[src/rtl/regf_wb_pkg.sv]
// Shared types and constants for the regf writeback block.
// The optional bypass ports are enabled by WB_BYPASS_EN in regf_writeback.
package regf_wb_pkg;

  localparam int REG_W = 32;
  localparam int REG_N = 32;

  typedef struct packed {
    logic [4:0]       rd;
    logic [REG_W-1:0] data;
  } wb_entry_t;

  function automatic logic [REG_N-1:0] rd_onehot(input logic [4:0] rd);
    logic [REG_N-1:0] m;
    m     = '0;
    m[rd] = 1'b1;
    return m;
  endfunction

endpackage

[src/rtl/regf_wb_fifo.sv]
// In-order load-result FIFO with wrap-bit pointers.
// Also exports every slot's rd together with a valid mask so that pending can be built.
module regf_wb_fifo
  import regf_wb_pkg::*;
#(
  parameter int DEPTH = 4
) (
  input  logic                  clk,
  input  logic                  rstn,
  input  logic                  push,
  input  wb_entry_t             push_entry,
  input  logic                  pop,
  output wb_entry_t             head,
  output logic                  full,
  output logic                  empty,
  output logic [DEPTH-1:0]      valid_mask,
  output logic [DEPTH-1:0][4:0] rd_list
);

  localparam int AW = $clog2(DEPTH);

  logic [AW:0] wr_ptr;
  logic [AW:0] rd_ptr;
  logic [AW:0] count;
  wb_entry_t   mem [DEPTH];
  logic        do_push;
  logic        do_pop;

  assign empty   = (wr_ptr == rd_ptr);
  assign full    = (wr_ptr[AW] != rd_ptr[AW]) && (wr_ptr[AW-1:0] == rd_ptr[AW-1:0]);
  assign count   = wr_ptr - rd_ptr;
  assign do_push = push && !full;
  assign do_pop  = pop && !empty;
  assign head    = mem[rd_ptr[AW-1:0]];

  always_ff @(posedge clk or negedge rstn) begin
    if (!rstn) begin
      wr_ptr <= '0;
      rd_ptr <= '0;
    end else begin
      if (do_push) wr_ptr <= wr_ptr + 1'b1;
      if (do_pop)  rd_ptr <= rd_ptr + 1'b1;
    end
  end

  always_ff @(posedge clk or negedge rstn) begin
    if (!rstn) begin
      for (int i = 0; i < DEPTH; i++) mem[i] <= '0;
    end else if (do_push) begin
      mem[wr_ptr[AW-1:0]] <= push_entry;
    end
  end

  // A slot is live when its distance from the read pointer is below the occupancy.
  always_comb begin
    logic [AW-1:0] off;
    off        = '0;
    valid_mask = '0;
    rd_list    = '0;
    for (int i = 0; i < DEPTH; i++) begin
      off           = AW'(i) - rd_ptr[AW-1:0];
      valid_mask[i] = ({1'b0, off} < count);
      rd_list[i]    = mem[i].rd;
    end
  end

endmodule

[src/rtl/regf_writeback.sv]
// Writeback arbiter: execute skid + load FIFO feeding one registered regf write port.
// Define WB_BYPASS_EN to add the byp_* forwarding ports.
module regf_writeback
  import regf_wb_pkg::*;
#(
  parameter int LD_DEPTH     = 4,
  parameter int STARVE_LIMIT = 8
) (
  input  logic             clk,
  input  logic             rstn,
  input  logic             ex_valid,
  output logic             ex_ready,
  input  logic [4:0]       ex_rd,
  input  logic [REG_W-1:0] ex_data,
  input  logic             ld_valid,
  output logic             ld_ready,
  input  logic [4:0]       ld_rd,
  input  logic [REG_W-1:0] ld_data,
  output logic             w_enable,
  output logic [4:0]       w_addr,
  output logic [REG_W-1:0] w_data,
  output logic [REG_N-1:0] pending
`ifdef WB_BYPASS_EN
  ,
  input  logic [4:0]       byp_rs1,
  input  logic [4:0]       byp_rs2,
  output logic             byp_hit1,
  output logic             byp_hit2,
  output logic [REG_W-1:0] byp_data1,
  output logic [REG_W-1:0] byp_data2
`endif
);

  localparam int SW = $clog2(STARVE_LIMIT + 1);

  // Handshake: a producer transfers on a cycle where valid && ready at the rising edge;
  // ready depends only on registered state, never on the same-cycle valid.
  logic                   ex_full;
  wb_entry_t              ex_entry;
  logic                   ex_push;
  logic                   ld_full;
  logic                   ld_empty;
  logic                   ld_push;
  logic                   ld_pop;
  wb_entry_t              ld_head;
  wb_entry_t              ld_in;
  logic [LD_DEPTH-1:0]    ld_valid_mask;
  logic [LD_DEPTH-1:0][4:0] ld_rd_list;
  logic [SW-1:0]          starve_cnt;
  logic                   starved;
  logic                   sel_ex;
  logic                   win_valid;
  wb_entry_t              win;

  assign ex_ready = !ex_full;
  assign ex_push  = ex_valid && !ex_full;
  assign ld_ready = !ld_full;
  assign ld_push  = ld_valid && !ld_full;
  assign ld_in    = '{rd: ld_rd, data: ld_data};

  regf_wb_fifo #(.DEPTH(LD_DEPTH)) u_ld_fifo (
    .clk        (clk),
    .rstn       (rstn),
    .push       (ld_push),
    .push_entry (ld_in),
    .pop        (ld_pop),
    .head       (ld_head),
    .full       (ld_full),
    .empty      (ld_empty),
    .valid_mask (ld_valid_mask),
    .rd_list    (ld_rd_list)
  );

  // Loads win by default; the ex entry wins only when loads are idle or it has starved.
  assign starved   = (starve_cnt == SW'(STARVE_LIMIT));
  assign sel_ex    = ex_full && (ld_empty || starved);
  assign ld_pop    = !sel_ex && !ld_empty;
  assign win_valid = sel_ex || ld_pop;
  assign win       = sel_ex ? ex_entry : ld_head;

  always_ff @(posedge clk or negedge rstn) begin
    if (!rstn) begin
      ex_full  <= 1'b0;
      ex_entry <= '0;
    end else if (ex_push) begin
      ex_full  <= 1'b1;
      ex_entry <= '{rd: ex_rd, data: ex_data};
    end else if (sel_ex) begin
      ex_full  <= 1'b0;
    end
  end

  always_ff @(posedge clk or negedge rstn) begin
    if (!rstn) begin
      starve_cnt <= '0;
    end else if (!ex_full || sel_ex) begin
      starve_cnt <= '0;
    end else if (!starved) begin
      starve_cnt <= starve_cnt + SW'(1);
    end
  end

  // Entries for x0 are still consumed, but never raise w_enable.
  always_ff @(posedge clk or negedge rstn) begin
    if (!rstn) begin
      w_enable <= 1'b0;
      w_addr   <= '0;
      w_data   <= '0;
    end else if (win_valid) begin
      w_enable <= (win.rd != 5'd0);
      w_addr   <= win.rd;
      w_data   <= win.data;
    end else begin
      w_enable <= 1'b0;
    end
  end

  always_comb begin
    logic [REG_N-1:0] p;
    p = '0;
    for (int i = 0; i < LD_DEPTH; i++) begin
      if (ld_valid_mask[i]) p = p | rd_onehot(ld_rd_list[i]);
    end
    if (ex_full)  p = p | rd_onehot(ex_entry.rd);
    if (w_enable) p = p | rd_onehot(w_addr);
    p[0]    = 1'b0;
    pending = p;
  end

`ifdef WB_BYPASS_EN
  assign byp_hit1  = w_enable && (w_addr == byp_rs1) && (byp_rs1 != 5'd0);
  assign byp_hit2  = w_enable && (w_addr == byp_rs2) && (byp_rs2 != 5'd0);
  assign byp_data1 = w_data;
  assign byp_data2 = w_data;
`endif

endmodule
[config.mk]
export PLATFORM = asap7
export DESIGN_NAME = regf_writeback
export DESIGN_NICKNAME = d
export VERILOG_FILES = /design/src/rtl/regf_wb_pkg.sv /design/src/rtl/regf_wb_fifo.sv /design/src/rtl/regf_writeback.sv
export SDC_FILE = /design/constraint.sdc
export NUM_CORES = 1
export LEC_CHECK = 0
export BUFFER_PORTS_ARGS = -buffer_cell BUFx2_ASAP7_75t_R
export CAP_MARGIN = 20
export CORE_ASPECT_RATIO = 1.5
export CORE_UTILIZATION = 39
export CORNER = BC
export DETAILED_ROUTE_END_ITERATION = 10
export SETUP_SLACK_MARGIN = 5.0
export SLEW_MARGIN = 10
export SYNTH_ARGS = -nofsm -noshare
export SYNTH_HDL_FRONTEND = slang
export SYNTH_HIERARCHICAL = 1
export SYNTH_MINIMUM_KEEP_SIZE = 0
export SYNTH_SLANG_ARGS = --single-unit
[constraint.sdc]
# times in ps, capacitances in fF
create_clock -name clk -period 420 [get_ports clk]
set_clock_uncertainty 5 [all_clocks]
set_input_delay 21 -clock clk [delete_from_list [all_inputs] [get_ports clk]]
set_output_delay 21 -clock clk [all_outputs]
set_load 1 [all_outputs]
==> impl_metrics.csv, run 1 <==
group,metric,value,unit
placement,gp_congestion,0.682,
placement,dpl_cell_area,218,µm²
cts,clk_pin_slew,14,ps
route,drc_errors,0,
pwr,comb_power_share,60.5,%
yosys,synth.area.top_cells,"DFFASRHQNx1, AO32x1, INVx1, AO21x1, BUFx2",
timing,worst_slew_pin_slew,323,ps
final_layout,drive_gt1_share,33.0,%
cts,cts_inserted_buffers,14,
route,first_iter_violations,565,
hold_path,holdCritPathClass,"in2reg",
worst_setup_path,slowest_delay,52,ps
cts,cts_sinks,234,
yosys,yosys_warnings,33,
floorplanning,die-height,29.9,µm
route,via_per_inst,7.91,
floorplanning,rows,102,
floorplanning,io_pins,150,
global_routing,grt_max_degree,140,
route,m2Wirelength,1870,µm
final_layout,multi_input_area,89.5,µm²
timing,finalSetupViolations,0,
route,wl_m4,562,µm
timing,maxSlewViolCount,17,
global_routing,first_global_vias,15712,
pwr,power_frac_clock,11.0,%
timing,setup_tns,0,ps
pwr,p_switching,0.00245,W
route,firstDrtPassIters,4,
timing,hold_viol_final,0,
final_layout,syn_to_final_growth,20.2,%
worst_setup_path,cp_slowest_cell,"OR3x2",
worst_setup_path,required,394,ps
timing,fin_crit,382,ps
run,cap_violations,0,
timing,relSlewSlack,-0.963,%
worst_setup_path,crit_type,"reg2out",
cts,clk_path_buf_depth,3,
global_routing,grt_pass1_wl,8710,µm
floorplanning,die_x,20.6,µm
final_layout,stdcell_area,243,µm²
route,wl_per_cell,2.64,µm
final_layout,regArea,88.7,µm²
cts,htree_levels,1,
yosys,synth_area,202,µm²
timing,fmax,2620,MHz
final_layout,fin_cells,2226,
route,wl_m3,3150,µm
placement,hpwlAfterDp,3850,µm
cts,cts-root-buf,"BUFx8",
final_layout,num-fill-cells,2735,
global_routing,overflow,0,
timing,rsz0062_at_grt,"no",
yosys,ys_seq_area_share,43.9,%
yosys,netlist_instances,1486,
worst_setup_path,arrival,356,ps
floorplanning,die_area,615,µm²
cts,clock_latency,64,ps
pwr,p_leak,116,nW
cts,cts_tree,"built",
placement,port_buffers,148,
route,ant_nets,0,
worst_setup_path,path_cells,"BUFx6f, OR3x2, OA21x2, AND3x1, AO32x1, OR4x1, BUFx2",
pwr,switching_share,41.5,%
floorplanning,initial_core_util,39.6,%
final_layout,diodes,0,
cts,cts_resized,0,
route,vias,17606,
worst_setup_path,crit_fanout,105,
pwr,internal_power,0.00345,W
timing,fin_crit_sh,90.9,%
worst_setup_path,end_kind,"output port",
pwr,ir_drop,5.86,mV
global_routing,grtUsageTotal,11.1,%
yosys,yosysUniqueCellTypes,45,
run_status,violations,"max-slew violations",
pwr,p_seq_share,28.5,%
worst_setup_path,cp-start-kind,"flip-flop",
route,routed_wl,5870,µm
final_layout,fin_util,47.7,%
yosys,yosysTopAreaCell,"DFFASRHQNx1",
pwr,powerDensity,24300,nW/µm²
run_status,status,"finished, violations left",
placement,dp.cells,1939,
final_layout,nNetsFinal,2092,
floorplanning,core,510,µm²
yosys,synth_top_area_share,43.9,%
yosys,avgSynthCellArea,0.136,µm²
yosys,yosys_register_bits,234,
-- critical path, delay by kind of cell (launching register included) --
kind / cells / cell delay, ps
buffers and inverters: 2 / 42
AO/OA/AOI/OAI: 2 / 49
flip-flops: 1 / 52
AND/OR/NAND/NOR: 3 / 103
-- cell usage in the layout, fill, tap and decap left out, drive strengths merged --
master / instances
XNOR2: 7
INV: 255
NOR3: 2
NAND3: 3
NOR2: 91
AND4: 16
AND2: 40
AO221: 2
OR5: 1
OAI21: 1
OR2: 37
TIELO: 1
OA21: 5
MAJ: 1
AO222: 37
AND5: 3
OR4: 8
DFFASRHQN: 234
AOI21: 4
NAND2: 43
AO21: 117
AO22: 8
AO32: 261
XOR2: 5
OA211: 37
OR3: 29
AND3: 87
BUF: 451
OA22: 1
CKINVDC: 1
TIEHI: 234
-- cell families (layout without fill, tap and decap cells) --
kind of cell / count (synthesis) / after routing / share of synthesized area [%]
adders and majority gates: 1 / 1 / 0.0649
and+or+nand+nor: 360 / 360 / 16.2
other: 3 / 235 / 0.0649
DFF: 234 / 234 / 43.9
xor gates and xnor gates: 12 / 12 / 0.981
AOI/OAI and AO/OA: 473 / 473 / 27.0
buffers and inverters: 403 / 707 / 11.8
-- power groups by stage --
stage               registers [W]  clock network [W]  logic (W)
finish                    0.00168           0.000647    0.00357
global route              0.00170           0.000673    0.00369
CTS                       0.00168           0.000652    0.00352
detailed placement        0.00170                  0    0.00337
global placement          0.00169                  0    0.00334
floorplan                 0.00163                  0    0.00299
-- state kept, by name, summed over array words and instances, names as in the netlist --
signal and cells:
ex_entry 37, ex_full 1, starve_cnt 4, u_ld_fifo/mem 128, u_ld_fifo/rd_list 20, u_ld_fifo/rd_ptr 3, u_ld_fifo/wr_ptr 3, w_addr 5
w_data 32, w_enable 1
-- metrics by stage --
step	power [W]	hold slack, ps	setup WS [ps]
after floorplan	0.00462	-0.903	155
after global placement	0.00503	33.9	93.7
after detailed placement	0.00507	33.8	89.7
after CTS	0.00585	0.0320	39.7
after global routing	0.00606	1.11	33.1
final	0.00590	3.70	38.1
-- area by class of cell --
class | count | area share, %
Tap cell | 204 | 2.45
Inverter | 254 | 4.60
Timing Repair Buffer | 429 | 13.1
Clock inverter | 2 | 0.174
Tie cell | 235 | 4.23
Sequential cell | 234 | 36.5
Clock buffer | 22 | 2.16
Multi-Input combinational cell | 846 | 36.8
-- cells in the mapped netlist (all sizes together) --
master,instances
INV,254
AO222,37
AO32,261
AND3,87
OA22,1
AND4,16
AOI21,4
NOR2,91
TIELO,1
XNOR2,7
OR3,29
OR2,37
AND5,3
AO21,117
AO221,2
OR4,8
NAND2,43
OAI21,1
DFFASRHQN,234
NAND3,3
BUF,149
OA21,5
NOR3,2
OR5,1
TIEHI,2
AND2,40
OA211,37
MAJ,1
AO22,8
XOR2,5
-- timing repair --
item	4_1_cts	5_1_grt
setup buffers	0	0
hold buffers	262	1
hold endpoints to repair	252	3
-- path summary, 6_finish.rpt --
kind | end | depth (start not counted) | slack (ps) | startpoint
setup reg to reg | u_ld_fifo/mem[135]$_DFFE_PN0P_ | 9 | 66 | u_ld_fifo/rd_ptr[0]$_DFFE_PN0P_
hold / removal | u_ld_fifo/wr_ptr[0]$_DFFE_PN0P_ | 4 | 4 | ld_valid
setup / recovery | pending[12] | 7 | 38 | u_ld_fifo/rd_ptr[1]$_DFFE_PN0P_
min in group asynchronous | u_ld_fifo/mem[57]$_DFFE_PN0P_ | 5 | 9 | rstn
hold reg to reg | u_ld_fifo/mem[5]$_DFFE_PN0P_ | 2 | 41 | u_ld_fifo/mem[5]$_DFFE_PN0P_
max in group asynchronous | u_ld_fifo/mem[111]$_DFFE_PN0P_ | 5 | 302 | rstn
-- per-layer routing --
metal / up-vias / track usage (%) / share of wire (%)
M1: 6211 / - / -
M2: 9803 / 23.2 / 32
M3: 1348 / 25.2 / 54
M4: 225 / 1.71 / 9.6
M5: 11 / 3.26 / 4.4
M6: 8 / 0.0302 / 0.034
M7: - / 0.506 / 0.41
(Power assumes the default switching activity.)
==> inputs of run 2 (changes only) <==
--- a/config.mk
+++ b/config.mk
@@ -11,6 +11,7 @@
 export CORE_UTILIZATION = 39
 export CORNER = BC
 export DETAILED_ROUTE_END_ITERATION = 10
+export PLACE_DENSITY = 0.65
 export SETUP_SLACK_MARGIN = 5.0
 export SLEW_MARGIN = 10
 export SYNTH_ARGS = -nofsm -noshare
==> run 2 against run 1 <==
  * The run now ends clean
  * Register-to-register slack got worse by 12 ps
  * Critical path depth rose by 1
  * Worst hold slack got worse by 1.2 ps
  * Via count fell by 0.18%
  * First-iteration DRC count fell by 17%
  * Critical path type unchanged
==> impl_metrics.csv, run 2 (synthesis gave the netlist of run 1 again) <==
group,metric,value,unit
timing,hold_viol_final,0,
timing,worst_slew_pin_slew,304,ps
placement,hpwlAfterDp,3760,µm
timing,finalSetupViolations,0,
final_layout,syn_to_final_growth,20.4,%
floorplanning,rows,102,
timing,hold_ws,2.51,ps
timing,fin_crit,391,ps
pwr,p_leak,116,nW
worst_setup_path,path_cells,"BUFx6f, NAND2x1, XNOR2x2, AOI21x1, AND4x1, AO221x1, AO221x1, BUFx2",
worst_setup_path,end_kind,"output port",
route,routed_wl,5660,µm
cts,cts_tree,"built",
route,via_per_inst,7.90,
run,cap_violations,0,
route,wl_m4,594,µm
floorplanning,initial_core_util,39.6,%
route,vias,17575,
final_layout,layout.cells.most_common,"BUFx2",
route,wl_per_cell,2.55,µm
worst_setup_path,arrival,365,ps
hold_path,holdCritPathClass,"in2reg",
timing,rsz0062_at_grt,"no",
worst_setup_path,cp-start-kind,"flip-flop",
placement,gp_congestion,0.697,
final_layout,largest_reg_flops,128,
pwr,total_power,0.00591,W
global_routing,grt_pass1_wl,8510,µm
worst_setup_path,crit_type,"reg2out",
pwr,powerDensity,24300,nW/µm²
floorplanning,io_pins,150,
worst_setup_path,r2r_slack,53,ps
cts,cts_sinks,234,
route,first_iter_violations,470,
placement,place_ws,77.8,ps
worst_setup_path,crit_top_cell,"AO221x1",
global_routing,grt_max_degree,126,
route,ant_nets,0,
floorplanning,core,510,µm²
worst_setup_path,crit_fanout,125,
cts,cts_setup_buffers,0,
route,drc_errors,0,
timing,maxSlewViolCount,0,
final_layout,stdcell_area,243,µm²
cts,clk_pin_slew,14,ps
run_status,status,"finished, final reports clean",
worst_setup_path,cp_top_family,"simple AND/OR/NAND/NOR gates",
cts,cts-root-buf,"BUFx8",
timing,setup_tns,0,ps
route,firstDrtPassIters,4,
floorplanning,die_x,20.6,µm
route,m2Wirelength,1730,µm
placement,port_buffers,148,
global_routing,grtUsageTotal,10.7,%
final_layout,reg_top3,"u_ld_fifo/mem (128), ex_entry (37), w_data (32)",
floorplanning,die-height,29.9,µm
global_routing,first_global_vias,15742,
final_layout,nNetsFinal,2091,
cts,clk_path_buf_depth,3,
final_layout,final_cell_mix,"BUFx2, INVx1, DFFASRHQNx1, TIEHIx1, AO32x1",
timing,layout_setup_ws,28.9,ps
global_routing,overflow,0,
floorplanning,die_area,615,µm²
timing,fmax,2560,MHz
cts,clock_latency,63,ps
worst_setup_path,slowest_delay,50,ps
timing,fin_crit_sh,93.1,%
worst_setup_path,cp_slowest_cell,"DFFASRHQNx1",
placement,dpl_cell_area,218,µm²
cts,cts_inserted_buffers,14,
timing,relSlewSlack,4.94,%
worst_setup_path,required,394,ps
final_layout,drive_gt1_share,33.0,%
pwr,ir_drop,7.80,mV
final_layout,diodes,0,
final_layout,largest-register,"u_ld_fifo/mem",
worst_setup_path,crit_buf_inv,2,
cts,htree_levels,1,
route,wl_m3,3020,µm
==> run 2: cell types whose count changed in the layout (fill, tap and decap cells not counted), sizes merged <==
cell  change
BUF       -2
INV       +1
==> run 2: worst paths after layout <==
check / startpoint / end / cells past startpoint
max: u_ld_fifo/rd_ptr[1]$_DFFE_PN0P_ / pending[3] / 8
min: ex_valid / ex_full$_DFFE_PN0P_ / 2
max reg2reg: u_ld_fifo/rd_ptr[1]$_DFFE_PN0P_ / w_data[4]$_DFFE_PN0P_ / 6
min reg2reg: u_ld_fifo/mem[15]$_DFFE_PN0P_ / u_ld_fifo/mem[15]$_DFFE_PN0P_ / 2
max in group asynchronous: rstn / u_ld_fifo/mem[105]$_DFFE_PN0P_ / 4
min in group asynchronous: rstn / u_ld_fifo/mem[56]$_DFFE_PN0P_ / 3
==> run 2: repair_timing <==
action,in CTS,in global routing
hold buffers,261,1
gates resized for setup,0,0
hold endpoints to repair,271,2
==> run 2: cell type report <==
class                      instances  area [µm²]
fill                            2642         267
multi-input combinational        846        89.5
sequential                       234        88.7
timing repair buffer             428        31.8
inverter                         254        11.2
tie                              235        10.3
tap                              204        5.95
clock buffer                      21        5.44
clock inverter                     3       0.627
==> run 2: stage by stage <==
step | instances | util, %
3_5_place_dp | 1939 | 42.8
5_1_grt | 2225 | 47.7
3_3_place_gp | 1939 | 42.8
6_report | 2225 | 47.7
4_1_cts | 2224 | 47.7
2_1_floorplan | 1718 | -
==> run 2: per-layer routing <==
layer / part of all wire [%] / vias to the layer above / track usage [%]
M1: - / 6208 / -
M2: 30 / 9556 / 22.5
M3: 53 / 1520 / 24.1
M4: 10 / 259 / 1.34
M5: 5.1 / 20 / 3.51
M6: 0.11 / 12 / 0.0302
M7: 0.51 / - / 0.488
==> run 2: power by group <==
part | total (W) | internal [W] | switching [W] | leakage (nW)
clock | 0.000680 | 0.000368 | 0.000312 | 5.74
sequential | 0.00168 | 0.00141 | 0.000265 | 26.6
combinational | 0.00355 | 0.00169 | 0.00186 | 84.0
==> run 2: worst register-to-register path, stage delays in order (launching register included) <==
cell and delay [ps]:
DFFASRHQNx1 50, BUFx6f 30, BUFx3 164, OA211x2 45, AO21x1 21, AO222x2 32
OR2x2 17
==> inputs of run 3 (changes only) <==
--- a/config.mk
+++ b/config.mk
@@ -11,11 +11,10 @@
 export CORE_UTILIZATION = 39
 export CORNER = BC
 export DETAILED_ROUTE_END_ITERATION = 10
+export GPL_TIMING_DRIVEN = 0
 export PLACE_DENSITY = 0.65
 export SETUP_SLACK_MARGIN = 5.0
 export SLEW_MARGIN = 10
 export SYNTH_ARGS = -nofsm -noshare
 export SYNTH_HDL_FRONTEND = slang
-export SYNTH_HIERARCHICAL = 1
-export SYNTH_MINIMUM_KEEP_SIZE = 0
 export SYNTH_SLANG_ARGS = --single-unit
==> run 3 against run 2 <==
  * Via count fell by 9.4%
  * Clock power fell by 2%
  * Power rose by 4.2%
  * Final cell count rose by 2.8%
  * Worst hold slack got worse by 1.7 ps
  * Utilization rose by 3.1 points
  * First-iteration DRC count rose by 20%
  * Largest power group unchanged
==> impl_metrics.csv, run 3 <==
group,metric,value,unit
pwr,p_seq_share,28.4,%
yosys,synthTopCellsByCount,"DFFASRHQNx1, AO21x1, INVx1, NOR2x1, NAND2x1",
route,wl_m3,2730,µm
pwr,switching_share,38.8,%
floorplanning,die_x,20.2,µm
run,cap_violations,0,
final_layout,nNetsFinal,2160,
floorplanning,die_area,591,µm²
route,vias,15916,
yosys,async_flop_share,100,%
pwr,p_switching,0.00239,W
yosys,synth.area.top_cells,"DFFASRHQNx1, AO21x1, NOR2x1, NAND2x1, OA211x2",
global_routing,first_global_vias,14795,
timing,fin_crit_sh,95.6,%
final_layout,largest-register,"u_ld_fifo.mem",
timing,maxSlewViolCount,0,
placement,dp.cells,1964,
timing,worst_slew_pin_slew,175,ps
yosys,yosysMostFrequentCell,"DFFASRHQNx1",
final_layout,drive_gt1_share,41.2,%
worst_setup_path,cp_top_family,"compound AO/OA/AOI/OAI gates",
cts,clk_path_buf_depth,3,
final_layout,layout.cells.most_common,"BUFx2",
placement,port_buffers,148,
yosys,yosysUniqueCellTypes,36,
floorplanning,io_pins,150,
yosys,synth_area,193,µm²
placement,gp_congestion,0.623,
timing,rsz0062_at_grt,"no",
global_routing,grt_pass1_wl,7950,µm
yosys,yosysTopAreaCell,"DFFASRHQNx1",
yosys,avgSynthCellArea,0.140,µm²
route,first_iter_violations,564,
worst_setup_path,crit_fanout,10,
worst_setup_path,path_cells,"BUFx3, INVx2, AND2x2, FAx1, OA22x2, OA21x2, OA211x2, AO221x1, AO221x1, BUFx2",
worst_setup_path,end_kind,"output port",
route,firstDrtPassIters,4,
floorplanning,die-height,29.3,µm
yosys,yosys_register_bits,234,
pwr,comb_power_share,60.8,%
cts,clock_latency,65,ps
route,drc_errors,0,
final_layout,reg_top3,"u_ld_fifo.mem (128), ex_entry (37), w_data (32)",
cts,clk_pin_slew,17,ps
floorplanning,initial_core_util,39.5,%
worst_setup_path,crit_top_cell,"AO221x1",
cts,cts-root-buf,"BUFx8",
cts,cts_sinks,234,
yosys,synth_top_area_share,45.8,%
pwr,p_leak,126,nW
worst_setup_path,crit_buf_inv,3,
timing,fin_crit,402,ps
timing,fmax,2490,MHz
hold_path,holdCritPathClass,"in2reg",
yosys,yosys_warnings,1,
final_layout,stdcell_area,249,µm²
floorplanning,rows,100,
worst_setup_path,slowest_delay,49,ps
worst_setup_path,crit_type,"reg2out",
timing,relSlewSlack,45.3,%
yosys,synthFlopType,"DFFASRHQNx1",
global_routing,grtUsageTotal,10.4,%
cts,htree_levels,1,
route,wl_m4,509,µm
placement,dpl_cell_area,221,µm²
route,wl_per_cell,2.28,µm
timing,setup_tns,0,ps
yosys,netlist_instances,1381,
worst_setup_path,cp-start-kind,"flip-flop",
pwr,power_frac_clock,10.8,%
worst_setup_path,required,394,ps
route,top_layer,"M7",
global_routing,grt_max_degree,98,
cts,cts_tree,"built",
placement,hpwlAfterDp,3700,µm
final_layout,diodes,0,
timing,hold_viol_final,0,
worst_setup_path,arrival,376,ps
worst_setup_path,cp_slowest_cell,"DFFASRHQNx1",
run_status,status,"finished, final reports clean",
final_layout,largest_reg_flops,128,
yosys,ys_seq_area_share,45.8,%
global_routing,overflow,0,
floorplanning,core,490,µm²
timing,finalSetupViolations,0,
final_layout,fin_cells,2288,
final_layout,syn_to_final_growth,28.7,%
route,ant_nets,0,
route,routed_wl,5230,µm
route,via_per_inst,6.96,
pwr,internal_power,0.00377,W
pwr,powerDensity,24700,nW/µm²
cts,cts_inserted_buffers,14,
final_layout,final_cell_mix,"BUFx2, DFFASRHQNx1, TIEHIx1",
pwr,ir_drop,6.71,mV
route,m2Wirelength,1810,µm
-- run 3: power by group through the flow --
stage,clock (W),combinational [W],sequential [W]
after floorplan,0,0.00288,0.00174
after global placement,0,0.00347,0.00178
after detailed placement,0,0.00350,0.00177
after CTS,0.000669,0.00373,0.00175
after global routing,0.000691,0.00389,0.00177
final,0.000664,0.00374,0.00175
-- run 3: path summary, 6_finish.rpt --
check                                                  from                                to  slack (ps)  depth (start not counted)
max                         u_ld_fifo.rd_ptr[0]$_DFFE_PN0P_                       pending[12]          18                         10
min                                              ex_data[0]           ex_entry[0]$_DFFE_PN0P_         0.8                          5
max reg2reg                 u_ld_fifo.wr_ptr[1]$_DFFE_PN0P_     u_ld_fifo.mem[11]$_DFFE_PN0P_         143                          9
min reg2reg                u_ld_fifo.rd_list[5]$_DFFE_PN0P_  u_ld_fifo.rd_list[5]$_DFFE_PN0P_          41                          1
max in group asynchronous                              rstn     u_ld_fifo.mem[84]$_DFFE_PN0P_         320                          7
min in group asynchronous                              rstn    u_ld_fifo.mem[100]$_DFFE_PN0P_           9                          6
-- run 3: through the flow --
stage | hold slack, ps | setup slack, ps | power (W) | utilization, %
after floorplan | -0.903 | 95.8 | 0.00462 | -
after global placement | 30.8 | 42.2 | 0.00525 | 45.0
after detailed placement | 19.4 | 42.1 | 0.00527 | 45.1
after CTS | 0.163 | 6.94 | 0.00615 | 50.8
after global routing | 0.0765 | 5.74 | 0.00635 | 50.8
final | 0.826 | 18.4 | 0.00616 | 50.8
-- run 3: timing repair --
item,CTS,global route
endpoints found under the setup margin,31,29
resized for setup,2,2
setup buffers,1,0
hold buffers,298,2
hold endpoints to repair,284,2
-- run 3: final cells by class --
type | instances | area (µm²)
plain buffers | 94 | 7.54
clock buffers | 21 | 5.28
clock inverters | 3 | 0.758
fillers | 2573 | 241
inverters | 137 | 6.04
multi-input cells | 913 | 91.1
flip-flops and latches | 234 | 88.7
well taps | 200 | 5.83
tie cells | 235 | 10.3
repair buffers | 451 | 33.5
-- run 3: layer usage --
metal  vias to the layer above  GRT usage [%]
M5                           6           2.25
M6                           4              0
M1                        5874              -
M3                        1086           23.3
M4                         141           1.84
M2                        8805           23.1
M7                           -          0.188
-- run 3: cell families after synthesis --
group	after synthesis	share of synthesized area [%]
adder cells (fa/ha/maj)	2	0.211
XOR/XNOR	14	1.17
AO/OA/AOI/OAI	480	26.6
other	2	0.0452
flip-flops	234	45.8
AND/OR/NAND/NOR	417	19.1
buffers and inverters	232	7.02
-- run 3: worst register-to-register path, stage by stage (launching register included) --
cell and delay [ps]:
DFFASRHQNx1 51, BUFx4f 23, XOR2x2 29, OA31x2 29
AND2x2 28, NAND2x1 22, BUFx3 31, NAND2x1 15
OA21x2 17, BUFx2 12
